This run uses the IHP SG13G2 PDK with a modified .lib file. The gates' delay, capacitance and power values were changed, so the results differ from those of the original IHP SG13G2. The other PDK files (.lef, .gds, wire RC) are unchanged.

[src/rtl/freelist.sv]
// Physical-register free list: one-bit-per-register free bitmap with same-cycle
// rank-ordered grants, retire-time reclaim and single-cycle recovery rebuild.
`ifndef N
`define N 3
`endif
`ifndef PHYS_REG_SZ_R10K
`define PHYS_REG_SZ_R10K 64
`endif
`ifndef ARCH_REG_SZ
`define ARCH_REG_SZ 32
`endif

module freelist #(
    parameter int unsigned N           = `N,
    parameter int unsigned PHYS_REG_SZ = `PHYS_REG_SZ_R10K,
    parameter int unsigned ARCH_REG_SZ = `ARCH_REG_SZ,
    parameter int unsigned PHYS_TAG    = $clog2(PHYS_REG_SZ + 1),
    parameter int unsigned CNT_W       = $clog2(PHYS_REG_SZ + 1)
) (
    input  logic                                clock,
    input  logic                                reset,
    input  logic [N-1:0]                        free_alloc_valid,
    output logic [N-1:0][PHYS_REG_SZ-1:0]       granted_regs,
    output logic [CNT_W-1:0]                    free_slots,
    input  logic [N-1:0]                        free_valid,
    input  logic [N-1:0][PHYS_TAG-1:0]          free_tag,
    input  logic                                recover_valid,
    input  logic [PHYS_REG_SZ-1:0]              recover_in_use,
    output logic                                alloc_overflow
);

    localparam int unsigned FREE_AT_RESET = PHYS_REG_SZ - ARCH_REG_SZ;

    logic [PHYS_REG_SZ-1:0] free_map;
    logic [PHYS_REG_SZ-1:0] free_map_nxt;
    logic [PHYS_REG_SZ-1:0] granted_any;
    logic [CNT_W-1:0]       rank [PHYS_REG_SZ];
    logic                   short_c;
    logic [CNT_W-1:0]       count_nxt;

    // Rank of each free register among free registers (0 = lowest index).
    always_comb begin
        logic [CNT_W-1:0] cnt;
        cnt = '0;
        for (int j = 0; j < int'(PHYS_REG_SZ); j++) begin
            rank[j] = cnt;
            if (free_map[j] && j != 0) cnt = cnt + CNT_W'(1);
        end
    end

    // Slot i takes the free register whose rank equals the number of lower requesters.
    always_comb begin
        logic [CNT_W-1:0] req_rank;
        req_rank     = '0;
        granted_regs = '0;
        granted_any  = '0;
        short_c      = 1'b0;
        for (int i = 0; i < int'(N); i++) begin
            if (free_alloc_valid[i]) begin
                for (int j = 1; j < int'(PHYS_REG_SZ); j++) begin
                    if (free_map[j] && rank[j] == req_rank) granted_regs[i][j] = 1'b1;
                end
                if (granted_regs[i] == '0) short_c = 1'b1;
                granted_any = granted_any | granted_regs[i];
                req_rank    = req_rank + CNT_W'(1);
            end
        end
    end

    // Next bitmap: recovery rebuild, otherwise consume grants then reclaim frees.
    always_comb begin
        free_map_nxt = free_map & ~granted_any;
        for (int i = 0; i < int'(N); i++) begin
            for (int j = 1; j < int'(PHYS_REG_SZ); j++) begin
                if (free_valid[i] && free_tag[i] == PHYS_TAG'(j)) free_map_nxt[j] = 1'b1;
            end
        end
        if (recover_valid) begin
            free_map_nxt    = ~recover_in_use;
            free_map_nxt[0] = 1'b0;
        end
    end

    always_comb begin
        count_nxt = '0;
        for (int j = 0; j < int'(PHYS_REG_SZ); j++) begin
            count_nxt = count_nxt + CNT_W'(free_map_nxt[j]);
        end
    end

    always_ff @(posedge clock or posedge reset) begin
        if (reset) begin
            free_map       <= {{FREE_AT_RESET{1'b1}}, {ARCH_REG_SZ{1'b0}}};
            free_slots     <= CNT_W'(FREE_AT_RESET);
            alloc_overflow <= 1'b0;
        end else begin
            free_map   <= free_map_nxt;
            free_slots <= count_nxt;
            if (short_c && !recover_valid) alloc_overflow <= 1'b1;
        end
    end

endmodule
[config.mk]
export PLATFORM = ihp-sg13g2
export DESIGN_NAME = freelist
export DESIGN_NICKNAME = d
export VERILOG_FILES = /design/src/rtl/freelist.sv
export SDC_FILE = /design/constraint.sdc
export NUM_CORES = 1
export LEC_CHECK = 0
export ABC_AREA = 1
export BUFFER_PORTS_ARGS = -buffer_cell sg13g2_buf_2
export CAP_MARGIN = 10
export CORE_ASPECT_RATIO = 1.1
export CORE_UTILIZATION = 55
export DETAILED_ROUTE_END_ITERATION = 6
export LIB_FILES = /design/modified/sg13g2_stdcell_typ_1p20V_25C.lib
export PLACE_DENSITY = 0.76
export SKIP_LAST_GASP = 1
export SLEW_MARGIN = 20
export SYNTH_ARGS = -nofsm -noshare
export SYNTH_HDL_FRONTEND = slang
export SYNTH_SLANG_ARGS = --single-unit
[constraint.sdc]
create_clock -name clock -period 19.7 [get_ports clock]
set_input_delay 1.97 -clock clock [delete_from_list [all_inputs] [get_ports clock]]
set_output_delay 1.97 -clock clock [all_outputs]
set_load 0.005 [all_outputs]
[ihp-sg13g2_excerpts/config.mk]
# Some lines of ihp-sg13g2/config.mk
# A value set with ?= is a default, which the design's own settings replace.
export DONT_USE_CELLS += \
sg13g2_lgcp_1 \
sg13g2_sighold \
sg13g2_slgcp_1 \
sg13g2_dfrbp_2
export CORE_MARGIN ?= 17.5
export PLACE_DENSITY ?= 0.65
export MIN_ROUTING_LAYER    ?= Metal2
export MAX_ROUTING_LAYER    ?= Metal5
[ihp-sg13g2_excerpts/tech.lef]
# Some lines of ihp-sg13g2/lef/sg13g2_tech.lef
LAYER Metal2
  TYPE ROUTING ;
  DIRECTION VERTICAL ;
  PITCH 0.48 ;
  WIDTH 0.20 ;
END Metal2
LAYER Metal3
  TYPE ROUTING ;
  DIRECTION HORIZONTAL ;
  PITCH 0.42 ;
  WIDTH 0.20 ;
END Metal3
LAYER Metal4
  TYPE ROUTING ;
  DIRECTION VERTICAL ;
  PITCH 0.48 ;
  WIDTH 0.20 ;
END Metal4
LAYER Metal5
  TYPE ROUTING ;
  DIRECTION HORIZONTAL ;
  PITCH 0.42 ;
  WIDTH 0.20 ;
END Metal5
# Some lines of ihp-sg13g2/lef/sg13g2_stdcell.lef
SITE CoreSite
  CLASS CORE ;
  SIZE 0.48 BY 3.78 ;
END CoreSite
[ihp-sg13g2_excerpts/setRC.tcl]
# Some lines of ihp-sg13g2/setRC.tcl
# kohm/um and pF/um, for estimates until the routed wires are extracted.
set_layer_rc -layer Metal2 -resistance 2.53519E-03 -capacitance 1.69121E-04
set_layer_rc -layer Metal3 -resistance 1.54329E-03 -capacitance 1.82832E-04
set_layer_rc -layer Metal4 -resistance 6.31424E-04 -capacitance 1.66454E-04
set_layer_rc -layer Metal5 -resistance 6.84051E-04 -capacitance 8.57431E-05
set_wire_rc -signal -resistance 2.07259E-03 -capacitance 1.73072E-04
set_wire_rc -clock -resistance 2.48603E-03 -capacitance 1.44812E-04
[ihp-sg13g2_excerpts/modified/cells.lib]
/* modified .lib: these are not the original PDK's values */
/* Excerpt of the modified library that the flow read. It holds, for a selection of cell families,
   the type with the most instances after synthesis. Some cells of the worst setup path after layout
   are included. Delay tables are given for some arcs of that path, cut to the rows and columns near
   its slews and loads. Of an arc's conditions, only those that set its delay on the path are kept.
   The other tables are samples, cut to their first index points. Other cells, attributes and tables
   are omitted. */
/* /design/modified/sg13g2_stdcell_typ_1p20V_25C.lib (modified) */
library (sg13g2_stdcell_typ_1p20V_25C) {
  delay_model : table_lookup;
  capacitive_load_unit (1,pf);
  leakage_power_unit : "1pW";
  time_unit : "1ns";
  voltage_unit : "1V";
  nom_voltage : 1.2;
  power_lut_template (POWER_7x7ds1) {
    variable_1 : input_transition_time;
    variable_2 : total_output_net_capacitance;
  }
  lu_table_template (TIMING_DELAY_7x7ds1) {
    variable_1 : input_net_transition;
    variable_2 : total_output_net_capacitance;
  }
  power_lut_template (passive_POWER_7x1ds1) {
    variable_1 : input_transition_time;
  }
  cell (sg13g2_a21oi_1) {
    area : 9.072;
    cell_leakage_power : 112.187;
    pin (Y) {
      direction : "output";
      function : "!((A1*A2)+B1)";
      timing () {
        related_pin : "A1";
        timing_sense : negative_unate;
        timing_type : combinational;
        cell_rise (TIMING_DELAY_7x7ds1) {
          index_1 ("0.0186, 0.0966");
          index_2 ("0.001, 0.0234");
          values ( \
            "0.0614524, 0.234101", \
            "0.0951686, 0.276622" \
          );
        }
      }
    }
    pin (A1) {
      direction : "input";
      capacitance : 0.00337559;
      rise_capacitance : 0.00334423;
      fall_capacitance : 0.00340695;
    }
    pin (A2) {
      direction : "input";
      capacitance : 0.00341543;
      rise_capacitance : 0.00346732;
      fall_capacitance : 0.00336354;
    }
    pin (B1) {
      direction : "input";
      capacitance : 0.00322368;
      rise_capacitance : 0.00330266;
      fall_capacitance : 0.00314472;
    }
  }
  cell (sg13g2_and2_1) {
    area : 9.072;
    cell_leakage_power : 104.584;
    pin (X) {
      direction : "output";
      function : "(A*B)";
      timing () {
        related_pin : "A";
        timing_sense : positive_unate;
        timing_type : combinational;
        cell_rise (TIMING_DELAY_7x7ds1) {
          index_1 ("0.0186, 0.0966");
          index_2 ("0.001, 0.0234");
          values ( \
            "0.112043, 0.228289", \
            "0.166443, 0.284334" \
          );
        }
      }
    }
    pin (A) {
      direction : "input";
      capacitance : 0.00266969;
      rise_capacitance : 0.00267159;
      fall_capacitance : 0.00266778;
    }
    pin (B) {
      direction : "input";
      capacitance : 0.00266293;
      rise_capacitance : 0.00271897;
      fall_capacitance : 0.00260688;
    }
  }
  cell (sg13g2_buf_1) {
    area : 7.2576;
    cell_leakage_power : 78.3251;
    pin (X) {
      direction : "output";
      function : "A";
      timing () {
        related_pin : "A";
        timing_sense : positive_unate;
        timing_type : combinational;
        cell_rise (TIMING_DELAY_7x7ds1) {
          index_1 ("0.0186, 0.0966");
          index_2 ("0.001, 0.0234");
          values ( \
            "0.0665992, 0.154522", \
            "0.111186, 0.199966" \
          );
        }
      }
    }
    pin (A) {
      direction : "input";
      capacitance : 0.00221812;
      rise_capacitance : 0.00224688;
      fall_capacitance : 0.00218937;
    }
  }
  cell (sg13g2_dfrbpq_1) {
    area : 48.9888;
    cell_leakage_power : 250.153;
    pin (Q) {
      direction : "output";
      function : "IQ";
      timing () {
        related_pin : "CLK";
        timing_sense : non_unate;
        timing_type : rising_edge;
        cell_rise (TIMING_DELAY_7x7ds1) {
          index_1 ("0.0186, 0.0966, 0.174");
          index_2 ("0.001, 0.0234");
          values ( \
            "0.261041, 0.369999", \
            "0.323785, 0.433702", \
            "0.366652, 0.476367" \
          );
        }
      }
    }
    pin (CLK) {
      direction : "input";
      capacitance : 0.00265889;
      rise_capacitance : 0.00285058;
      fall_capacitance : 0.00243526;
      internal_power () {
        rise_power (passive_POWER_7x1ds1) {
          index_1 ("0.0186, 0.0966");
          values ( \
            "0.0101631, 0.00980766" \
          );
        }
      }
    }
    pin (D) {
      direction : "input";
      capacitance : 0.00136284;
      rise_capacitance : 0.00135315;
      fall_capacitance : 0.00137253;
    }
    pin (RESET_B) {
      direction : "input";
      capacitance : 0.00488319;
      rise_capacitance : 0.00489273;
      fall_capacitance : 0.00487524;
    }
    ff (IQ,IQN) {
      clear : "RESET_B'";
      clocked_on : "CLK";
      next_state : "D";
    }
  }
  cell (sg13g2_inv_1) {
    area : 5.4432;
    cell_leakage_power : 55.4428;
    pin (Y) {
      direction : "output";
      function : "!(A)";
      timing () {
        related_pin : "A";
        timing_sense : negative_unate;
        timing_type : combinational;
        cell_rise (TIMING_DELAY_7x7ds1) {
          index_1 ("0.0186, 0.0966");
          index_2 ("0.001, 0.0234, 0.039");
          values ( \
            "0.0306414, 0.126496, 0.190924", \
            "0.0593518, 0.189795, 0.25679" \
          );
        }
      }
    }
    pin (A) {
      direction : "input";
      capacitance : 0.0029248;
      rise_capacitance : 0.00297758;
      fall_capacitance : 0.00287202;
    }
  }
  cell (sg13g2_nand2_1) {
    area : 7.2576;
    cell_leakage_power : 51.9972;
    pin (Y) {
      direction : "output";
      function : "!(A*B)";
      timing () {
        related_pin : "A";
        timing_sense : negative_unate;
        timing_type : combinational;
        cell_rise (TIMING_DELAY_7x7ds1) {
          index_1 ("0.0186, 0.0966");
          index_2 ("0.001, 0.0234");
          values ( \
            "0.0370303, 0.141582", \
            "0.0712401, 0.211106" \
          );
        }
      }
    }
    pin (A) {
      direction : "input";
      capacitance : 0.00274163;
      rise_capacitance : 0.00278126;
      fall_capacitance : 0.00270201;
    }
    pin (B) {
      direction : "input";
      capacitance : 0.00282921;
      rise_capacitance : 0.00294123;
      fall_capacitance : 0.00271719;
    }
  }
  cell (sg13g2_nor2_1) {
    area : 7.2576;
    cell_leakage_power : 67.9973;
    pin (Y) {
      direction : "output";
      function : "!(A+B)";
      internal_power () {
        related_pin : "B";
        rise_power (POWER_7x7ds1) {
          index_1 ("0.0186, 0.0966");
          index_2 ("0.001, 0.0234, 0.039");
          values ( \
            "0.00197527, 0.00234472, 0.00234694", \
            "0.0019015, 0.00212074, 0.00215215" \
          );
        }
      }
    }
    pin (A) {
      direction : "input";
      capacitance : 0.00273661;
      rise_capacitance : 0.00271096;
      fall_capacitance : 0.00276226;
    }
    pin (B) {
      direction : "input";
      capacitance : 0.00262715;
      rise_capacitance : 0.00269349;
      fall_capacitance : 0.00256081;
    }
  }
  cell (sg13g2_nor2b_2) {
    area : 12.7008;
    pin (Y) {
      direction : "output";
      function : "!(A+!B_N)";
      timing () {
        related_pin : "A";
        timing_sense : negative_unate;
        timing_type : combinational;
        cell_rise (TIMING_DELAY_7x7ds1) {
          index_1 ("0.0186, 0.0966");
          index_2 ("0.001, 0.0468");
          values ( \
            "0.0362518, 0.196963", \
            "0.0605403, 0.238647" \
          );
        }
      }
      timing () {
        related_pin : "B_N";
        timing_sense : positive_unate;
        timing_type : combinational;
        cell_rise (TIMING_DELAY_7x7ds1) {
          index_1 ("0.0966, 0.174, 0.3294");
          index_2 ("0.001, 0.0468");
          values ( \
            "0.137569, 0.29751", \
            "0.167359, 0.328236", \
            "0.211097, 0.373861" \
          );
        }
      }
    }
    pin (A) {
      direction : "input";
      capacitance : 0.00510449;
      rise_capacitance : 0.00524518;
      fall_capacitance : 0.0049638;
    }
    pin (B_N) {
      direction : "input";
      capacitance : 0.00241242;
      rise_capacitance : 0.00245252;
      fall_capacitance : 0.00237233;
    }
  }
  cell (sg13g2_o21ai_1) {
    area : 9.072;
    cell_leakage_power : 93.7136;
    pin (Y) {
      direction : "output";
      function : "!((A1+A2)*B1)";
      timing () {
        related_pin : "A1";
        timing_sense : negative_unate;
        timing_type : combinational;
        cell_rise (TIMING_DELAY_7x7ds1) {
          index_1 ("0.0186, 0.0966, 0.174");
          index_2 ("0.001, 0.0234, 0.039");
          values ( \
            "0.106278, 0.355567, 0.526265", \
            "0.151604, 0.407091, 0.578238", \
            "0.181076, 0.451186, 0.62296" \
          );
        }
      }
    }
    pin (A1) {
      direction : "input";
      capacitance : 0.00377614;
      rise_capacitance : 0.00387988;
      fall_capacitance : 0.00367239;
    }
    pin (A2) {
      direction : "input";
      capacitance : 0.00374147;
      rise_capacitance : 0.00395084;
      fall_capacitance : 0.0035321;
    }
    pin (B1) {
      direction : "input";
      capacitance : 0.00359479;
      rise_capacitance : 0.00369557;
      fall_capacitance : 0.003494;
    }
  }
  cell (sg13g2_or4_1) {
    area : 14.5152;
    cell_leakage_power : 62.0545;
    pin (X) {
      direction : "output";
      function : "(A+B+C+D)";
      timing () {
        related_pin : "A";
        timing_sense : positive_unate;
        timing_type : combinational;
        cell_rise (TIMING_DELAY_7x7ds1) {
          index_1 ("0.0186, 0.0966, 0.174");
          index_2 ("0.001, 0.0234, 0.039");
          values ( \
            "0.117537, 0.238712, 0.315594", \
            "0.192496, 0.313405, 0.390313", \
            "0.244294, 0.367352, 0.44398" \
          );
        }
      }
    }
    pin (A) {
      direction : "input";
      capacitance : 0.00266549;
      rise_capacitance : 0.00267905;
      fall_capacitance : 0.00265192;
    }
    pin (B) {
      direction : "input";
      capacitance : 0.00257206;
      rise_capacitance : 0.00260822;
      fall_capacitance : 0.00253592;
    }
    pin (C) {
      direction : "input";
      capacitance : 0.00253832;
      rise_capacitance : 0.00259083;
      fall_capacitance : 0.00248582;
    }
    pin (D) {
      direction : "input";
      capacitance : 0.00245376;
      rise_capacitance : 0.00256117;
      fall_capacitance : 0.00234635;
    }
  }
  cell (sg13g2_tielo) {
    area : 7.2576;
    cell_leakage_power : 38.1797;
    pin (L_LO) {
      direction : "output";
      function : "0";
    }
  }
  cell (sg13g2_xnor2_1) {
    area : 14.5152;
    cell_leakage_power : 198.662;
    pin (Y) {
      direction : "output";
      function : "!(A^B)";
      timing () {
        related_pin : "A";
        timing_sense : non_unate;
        timing_type : combinational;
        cell_rise (TIMING_DELAY_7x7ds1) {
          index_1 ("0.0966, 0.174, 0.3294");
          index_2 ("0.001, 0.0234, 0.039");
          values ( \
            "0.0827572, 0.220769, 0.311968", \
            "0.100038, 0.248831, 0.340817", \
            "0.123099, 0.298467, 0.396362" \
          );
        }
      }
      timing () {
        related_pin : "B";
        timing_sense : positive_unate;
        timing_type : combinational;
        when : "A";
        cell_rise (TIMING_DELAY_7x7ds1) {
          index_1 ("0.0966, 0.174, 0.3294");
          index_2 ("0.001, 0.0234");
          values ( \
            "0.101334, 0.170349", \
            "0.122896, 0.192813", \
            "0.153351, 0.225791" \
          );
        }
      }
      timing () {
        related_pin : "B";
        timing_sense : non_unate;
        timing_type : combinational;
        cell_rise (TIMING_DELAY_7x7ds1) {
          index_1 ("0.0966, 0.174, 0.3294, 0.6408");
          index_2 ("0.001, 0.0234");
          values ( \
            "0.0761935, 0.218385", \
            "0.094119, 0.253002", \
            "0.11838, 0.313603", \
            "0.151331, 0.406492" \
          );
        }
      }
      internal_power () {
        related_pin : "B";
        rise_power (POWER_7x7ds1) {
          index_1 ("0.0186, 0.0966, 0.174");
          index_2 ("0.001, 0.0234");
          values ( \
            "0.00811375, 0.00808003", \
            "0.00776982, 0.00793062", \
            "0.00777551, 0.00794484" \
          );
        }
      }
    }
    pin (A) {
      direction : "input";
      capacitance : 0.00477852;
      rise_capacitance : 0.00480673;
      fall_capacitance : 0.00475031;
    }
    pin (B) {
      direction : "input";
      capacitance : 0.00432506;
      rise_capacitance : 0.00434317;
      fall_capacitance : 0.00430696;
    }
  }
  cell (sg13g2_xor2_1) {
    area : 14.5152;
    pin (X) {
      direction : "output";
      function : "(A^B)";
      timing () {
        related_pin : "B";
        timing_sense : positive_unate;
        timing_type : combinational;
        when : "!A";
        cell_rise (TIMING_DELAY_7x7ds1) {
          index_1 ("0.0186, 0.0966, 0.174");
          index_2 ("0.001, 0.0234");
          values ( \
            "0.0756074, 0.20538", \
            "0.107238, 0.239204", \
            "0.128743, 0.260786" \
          );
        }
      }
    }
    pin (A) {
      direction : "input";
      capacitance : 0.00488348;
      rise_capacitance : 0.0049416;
      fall_capacitance : 0.00482535;
    }
    pin (B) {
      direction : "input";
      capacitance : 0.00436527;
      rise_capacitance : 0.00443425;
      fall_capacitance : 0.00429628;
    }
  }
}
(results with the modified .lib)
# After elaboration in Yosys (flattened, before gate mapping)
# Index checks and enable logic that the tools add are counted.
# op_classes
n_bitwise	5
eq_ne	313
addsub	125
reduce_logical	446
muxes	644
# op_table
cell	count
== test 7 bit	122
== test 7 x 6 -> 1 bit, second input constant	96
2-to-1 mux 1 bit	575
logical NOT 7 bit	64
2-to-1 mux 7 bit	62
adder 7 x 1 -> 7 bit, second input constant	61
adder 7 x 1 -> 7 bit	57
logical AND 1 bit	378
== test 7 x 5 -> 1 bit, second input constant	48
2-to-1 mux 64 bit	4
logical NOT 63 bit	3
2-to-1 mux 63 bit	3
== test 7 x 4 -> 1 bit, second input constant	24
inverter 64 bit	2
bitwise OR 64 bit	2
== test 7 x 3 -> 1 bit, second input constant	12
AND 64 bit	1
== test 7 x 2 -> 1 bit, second input constant	6
== test 7 x 1 -> 1 bit, second input constant	3
== test 1 x 7 -> 1 bit	2
adder 6 x 1 -> 7 bit	1
adder 5 x 1 -> 6 bit	1
adder 4 x 1 -> 5 bit	1
adder 3 x 1 -> 4 bit	1
4 further kinds	4
# word_totals
input_bits	94
output_inout_bits	200
register_bits	72
wordCells	1536

# Depth between registers and ports, before layout
# logic_depth
depth_word	201
ltp_mapped	130
depth_no_buf	121

# Least setup slack after synthesis
# No wires, ideal clock.
# synth_path
kind	reg-to-reg
startpoint	register free_map[2]
endpoint	register free_slots[5]
stages_incl_launch_ff	127
path_buffers	24
required_time_ps	19488
period_less_slack_ps	16323
arrival_time_ps	16110
slack_ps	3377
setup_ps	212
cell_sequence	dfrbpq_1 buf_8 xnor2_1 xnor2_1 buf_8 xnor2_1 xnor2_1 xnor2_1 buf_8 xnor2_1 xnor2_1 xnor2_1 xnor2_1 xnor2_1 buf_8 xnor2_1 nor2_2 nor2_2 (+91 left out) xnor2_1 xor2_1 xor2_1 xor2_1 xnor2_1 xnor2_1 xnor2_1 xnor2_1 xnor2_1 nand2_2 a21oi_2 nor2b_2 nor2b_2 nor2b_2 nor2b_2 nor2b_2 nor2b_2 xnor2_1
# synth_between
elab_chain_cells	137
word_cells_on_any_way	1118
classes_between	122 x add/sub; 122 x eq/ne; 623 x mux; 4 x bitwise; 247 x reduce/logical
# synth_lines
item	line_no	text
from (decl)	34	logic [PHYS_REG_SZ-1:0] free_map;
from (signal assigned)	93	free_map <= {{FREE_AT_RESET{1'b1}}, {ARCH_REG_SZ{1'b0}}};
from (signal assigned)	97	free_map <= free_map_nxt;
2-to-1 mux 7 bit	47	if (free_map[j] && j != 0) cnt = cnt + CNT_W'(1);
adder 7 x 1 -> 7 bit	47	
2-to-1 mux 7 bit	47	
adder 7 x 1 -> 7 bit	47	
2-to-1 mux 7 bit	47	
adder 7 x 1 -> 7 bit	47	
2-to-1 mux 7 bit	47	
adder 7 x 1 -> 7 bit	47	
(+119 left out)	--	
2-to-1 mux 64 bit	59	if (free_alloc_valid[i]) begin
bitwise OR 64 bit	64	granted_any = granted_any | granted_regs[i];
2-to-1 mux 64 bit	59	
inverter 64 bit	72	free_map_nxt = free_map & ~granted_any;
AND 64 bit *	72	
2-to-1 mux 1 bit (3 in a row)	75	if (free_valid[i] && free_tag[i] == PHYS_TAG'(j)) free_map_nxt[j] = 1'b1;
2-to-1 mux 64 bit *	78	if (recover_valid) begin
adder 7 x 1 -> 7 bit *	87	count_nxt = count_nxt + CNT_W'(free_map_nxt[j]);
to (signal assigned)	94	free_slots <= CNT_W'(FREE_AT_RESET);
to (signal assigned)	98	free_slots <= count_nxt;
to (decl)	24	output logic [CNT_W-1:0] free_slots,
# Every way passes the cells marked *; elsewhere a longest branch is shown, timed or not. The select of a mux whose other input is x is not followed.
# A chain may end at the register's enable or synchronous reset.

# Worst setup path in the final report
# Ends and elaborated chain as after synthesis.

# The excerpt's cells in the synthesized netlist
# synth_cells_by_type
lib_cell	count	total_area_um2
nor2_1	540	3919.1
inv_1	398	2166.4
xnor2_1	381	5530.3
nand2_1	220	1596.7
a21oi_1	139	1261.0
buf_1	85	616.9
dfrbpq_1	72	3527.2
xor2_1	50	725.8
o21ai_1	37	335.7
and2_1	20	181.4
nor2b_2	15	190.5
or4_1	1	14.5
tielo	1	7.3
types not in the excerpt (23)	914	9913.3
total	2873	29986.0

# Cell delays on the worst setup path of the routed design
# Extracted parasitics: loads include the wires, and delays are computed at the effective capacitance, not at the whole load.
# layout_path_start
kind	reg-to-reg
launch_clock_arrival_ns	0.4181
# layout_arcs
lib_cell	arc	edges	input_wire_delay_ns	in_slew_ns	fanout	output_load_pF	cell_delay_ns	t_out_ns
dfrbpq_1	CLK -> Q	rise -> rise	0.0000	0.0407	4	0.0234	0.3877	0.8058
xnor2_1	A -> Y	rise -> rise	0.0004	0.1686	4	0.0212	0.2324	1.0387
xnor2_1	A -> Y	rise -> rise	0.0002	0.2124	4	0.0157	0.2079	1.2468
xnor2_1	B -> Y	rise -> rise	0.0002	0.1709	3	0.0132	0.1794	1.4263
xnor2_1	B -> Y	rise -> rise	0.0001	0.1528	5	0.0229	0.2399	1.6663
xnor2_1	B -> Y	rise -> rise	0.0003	0.2232	4	0.0184	0.2343	1.9008
xnor2_1	B -> Y	rise -> rise	0.0004	0.2049	4	0.0174	0.2207	2.1219
xnor2_1	B -> Y	rise -> rise	0.0001	0.1954	4	0.0174	0.2170	2.3389
xnor2_1	B -> Y	rise -> rise	0.0003	0.1902	2	0.0097	0.1600	2.4992
xnor2_1	B -> Y	rise -> rise	0.0001	0.1302	4	0.0176	0.1947	2.6941
xnor2_1	A -> Y	rise -> rise	0.0002	0.1808	3	0.0155	0.1982	2.8924
xnor2_1	B -> Y	rise -> rise	0.0002	0.1650	3	0.0146	0.1874	3.0800
(+79 left out)	--	--	--	--	--	--	--	--
xor2_1	B -> X	rise -> rise	0.0002	0.1290	2	0.0097	0.1674	17.0561
xnor2_1	B -> Y	rise -> rise	0.0001	0.1132	2	0.0095	0.1352	17.1914
xnor2_1	B -> Y	rise -> rise	0.0001	0.1161	2	0.0084	0.1297	17.3212
xnor2_1	B -> Y	rise -> rise	0.0000	0.1089	2	0.0101	0.1379	17.4591
xor2_1	B -> X	rise -> rise	0.0001	0.1263	2	0.0097	0.1665	17.6257
nor2b_2	B_N -> Y	rise -> rise	0.0001	0.1130	2	0.0125	0.1840	17.8099
nor2b_2	A -> Y	rise -> fall	0.0001	0.0899	2	0.0155	0.0745	17.8845
nor2b_2	A -> Y	fall -> rise	0.0002	0.0514	1	0.0067	0.0674	17.9521
nor2b_2	A -> Y	rise -> fall	0.0001	0.0590	2	0.0153	0.0612	18.0133
nor2b_2	A -> Y	fall -> rise	0.0002	0.0474	1	0.0067	0.0661	18.0796
nor2b_2	A -> Y	rise -> fall	0.0001	0.0583	1	0.0049	0.0423	18.1220
xnor2_1	B -> Y	fall -> fall	0.0000	0.0317	1	0.0028	0.0857	18.2077
# layout_path_end
arrival_time_ns	18.2078
required_time_ns	19.9129
slack_ns	1.7051

(results with the modified .lib)
==> reports/results.txt <==
Status: finished with violations
Violated checks: fanout limit
Yosys warnings: 1
Post-synthesis compound-gate area fraction: 8.73%
Fmax: 0.0556 GHz
Area grow syn2layout: 8.10%
DRT Pass-1 Iters: 5
Vias: 20000
Mux cell area share after synthesis: 0%
Final core utilization: 60.3%
Worst hold path depth: 1
Initial antenna violation count: 0
Reg2reg end: free_slots[5]
Cells after Synth: 2873
Die ar.: 72100 um2
Critical path class: reg -> reg
GRT Overall Usage: 15.3%
Fin. max-slew vios: 0
RD Place Congestion: 0.610
WHS Endpoint: free_map[0]
Detailed-route wire length per cell: 27.2 um
Reg2reg start: free_map[2]
Pins over their fanout limit: 1
Share of cells above drive strength 1: 12.8%
Post-synthesis simple-gate area fraction: 43.6%
Hold path start: free_map[0]
Sequential share of the synthesized area: 11.8%
Most frequent cell after synthesis: nor2_1
CTS H-tree depth: 4
Final WL: 86800 um
Metal4 Usage GRT: 1.47%
CP max stage cell: dfrbpq_1
Final setup viols: 0
Worst Skew: 0.0425 ns
Largest stage delay, worst path: 0.39 ns
Synth top area share: 18.4%
Cell variety after synth: 36
First-pass GRT wire length: 127000 um
Die W: 258 um
I/O pin count: 294
Top cells by area, synth: xnor2_1 18%, nor2_1 13%, dfrbpq_1 12%
CTS tree: done
Area post-placement: 31200 um2
Root buffer cell: buf_8
Antenna Violating Nets Remaining: 0
Initial Util: 55.8%
Post-synth top flop: dfrbpq_1
Port Buffers: 289
Fin crit share: 91.3%
Core area: 53800 um2
Synth area leader: xnor2_1
Max FO, Critical Path: 6
Vias in the first global route: 18700
Number of buffers created by CTS: 17
Global route overflow: 0
GR peak layer: Metal2
Flop and latch count out of synthesis: 72
Crit path DAT: 18.21 ns
XOR/XNOR share of the synthesized area: 20.9%
Most used cell, CP: xnor2_1
Detail Placement HPWL: 74400 um
Largest net degree at the start of global routing: 17
Setup WS pre-CTS: -0.0823 ns
# diodes: 0
Tapcells: 0
Post-route DRC: 0
Number of clock sinks: 72
Iter 0 DRT Violations: 1888
Mean Syn Cell Area: 10.4 um2
Final hold violation count: 0
GR Util Metal2: 35.8%
Max-cap violations: 0
Via/cell ratio: 6.29
Die height: 280 um
R2R setup slack: 1.71 ns
Reg clk slew, reported paths: 0.04 ns
Final #Nets: 3274
Slew @ Worst Pin: 1.01 ns
Final instance area: 32400 um2
Area of the mapped netlist: 30000 um2
Combinational family with the most area after synthesis: simple AND/OR/NAND/NOR gates
R2r worst-path depth: 102
Final worst slack: 1.71 ns
Worst Path Required: 19.91 ns
Worst skew pair latency: 0.44 ns
Clock tree buffer depth: 2
Rel. slew slack: 59.6%
Metal3 usage: 24.9%
Worst min path class: reg -> reg
Min Tclk post-route: 17.99 ns
Hold buffer count at cts: 0
Row count: 64
Crit start category: register
Most frequent cells after synthesis: 540 x nor2_1, 398 x inv_1, 381 x xnor2_1
Critical path capture point type: register
Setup TNS: 0 ns
==> flip-flops by register name, summed over array words and instances, names as in the netlist <==
name            flops
alloc_overflow      1
free_map           64
free_slots          7
==> worst max-delay path: cells and delay by family (launching register included) <==
family / cells / cell delay [ns]
compound gates: 3 / 0.48
xor+xnor: 60 / 11.77
flops: 1 / 0.39
buf+inv: 7 / 0.90
simple gates: 32 / 4.24
==> cell families after synthesis <==
logic type | Yosys count
other | 1
AND/OR/NAND/NOR | 1528
flip-flops | 72
AO/OA/AOI/OAI | 263
XOR/XNOR | 431
buffers and inverters | 578
==> per-stage QoR <==
| stage | instances | hold slack, ns |
|---|---|---|
| 4_1_cts | 3141 | 0.473 |
| 5_1_grt | 3186 | 0.492 |
| 6_report | 3186 | 0.477 |
| 3_5_place_dp | 3114 | 0.435 |
| 3_3_place_gp | 3114 | 0.434 |
| 2_1_floorplan | 2875 | 0.414 |
==> layout make-up <==
type                    instances  area [um2]
clock buffers                  17         749
repair buffers                434        3670
multi-input cells            2222       22000
flip-flops and latches         72        3530
tie cells                       3        21.8
clock inverters                 8        43.5
inverters                     430        2420
fillers                      3227       21300
==> timing repair <==
action | 4_1_cts | 5_1_grt
setup buffers | 2 | 45
setup endpoints to repair | 2 | 30
gates resized for setup | 0 | 7
pin swaps | 4 | 32
==> cells in the final DEF, fill, tap and decap left out, drive strengths merged <==
| cell | n |
|---|---|
| nand2b | 13 |
| and3 | 17 |
| xor2 | 50 |
| nand3b | 19 |
| nand3 | 34 |
| nand4 | 23 |
| and4 | 2 |
| a21oi | 144 |
| nor3 | 248 |
| dfrbpq | 72 |
| a221oi | 14 |
| o21ai | 37 |
| buf | 451 |
| nor2b | 215 |
| and2 | 20 |
| xnor2 | 381 |
| a21o | 4 |
| or2 | 1 |
| nor2 | 569 |
| or4 | 1 |
| a22oi | 64 |
| tielo | 3 |
| nand2 | 230 |
| nor4 | 136 |
| inv | 438 |
==> metal layers <==
layer	up-vias	routed length, um
Metal5	-	621
Metal1	9803	-
Metal3	1157	38900
Metal2	9006	38800
Metal4	67	8470
==> worst max path at each step <==
stage	slack, ns	cells past startpoint	to	from
2_1_floorplan	3.38	126	free_slots[5]	free_map[2]
3_3_place_gp	0.66	102	free_slots[5]	free_map[2]
3_5_place_dp	-0.08	102	free_slots[5]	free_map[2]
4_1_cts	0.17	102	free_slots[5]	free_map[2]
5_1_grt	-0.11	103	free_slots[5]	free_map[2]
6_report	1.71	102	free_slots[5]	free_map[2]
Power is left out: the tool's default activity adds up to more than one toggle a clock period on the data nets, which glitch-free logic cannot reach.
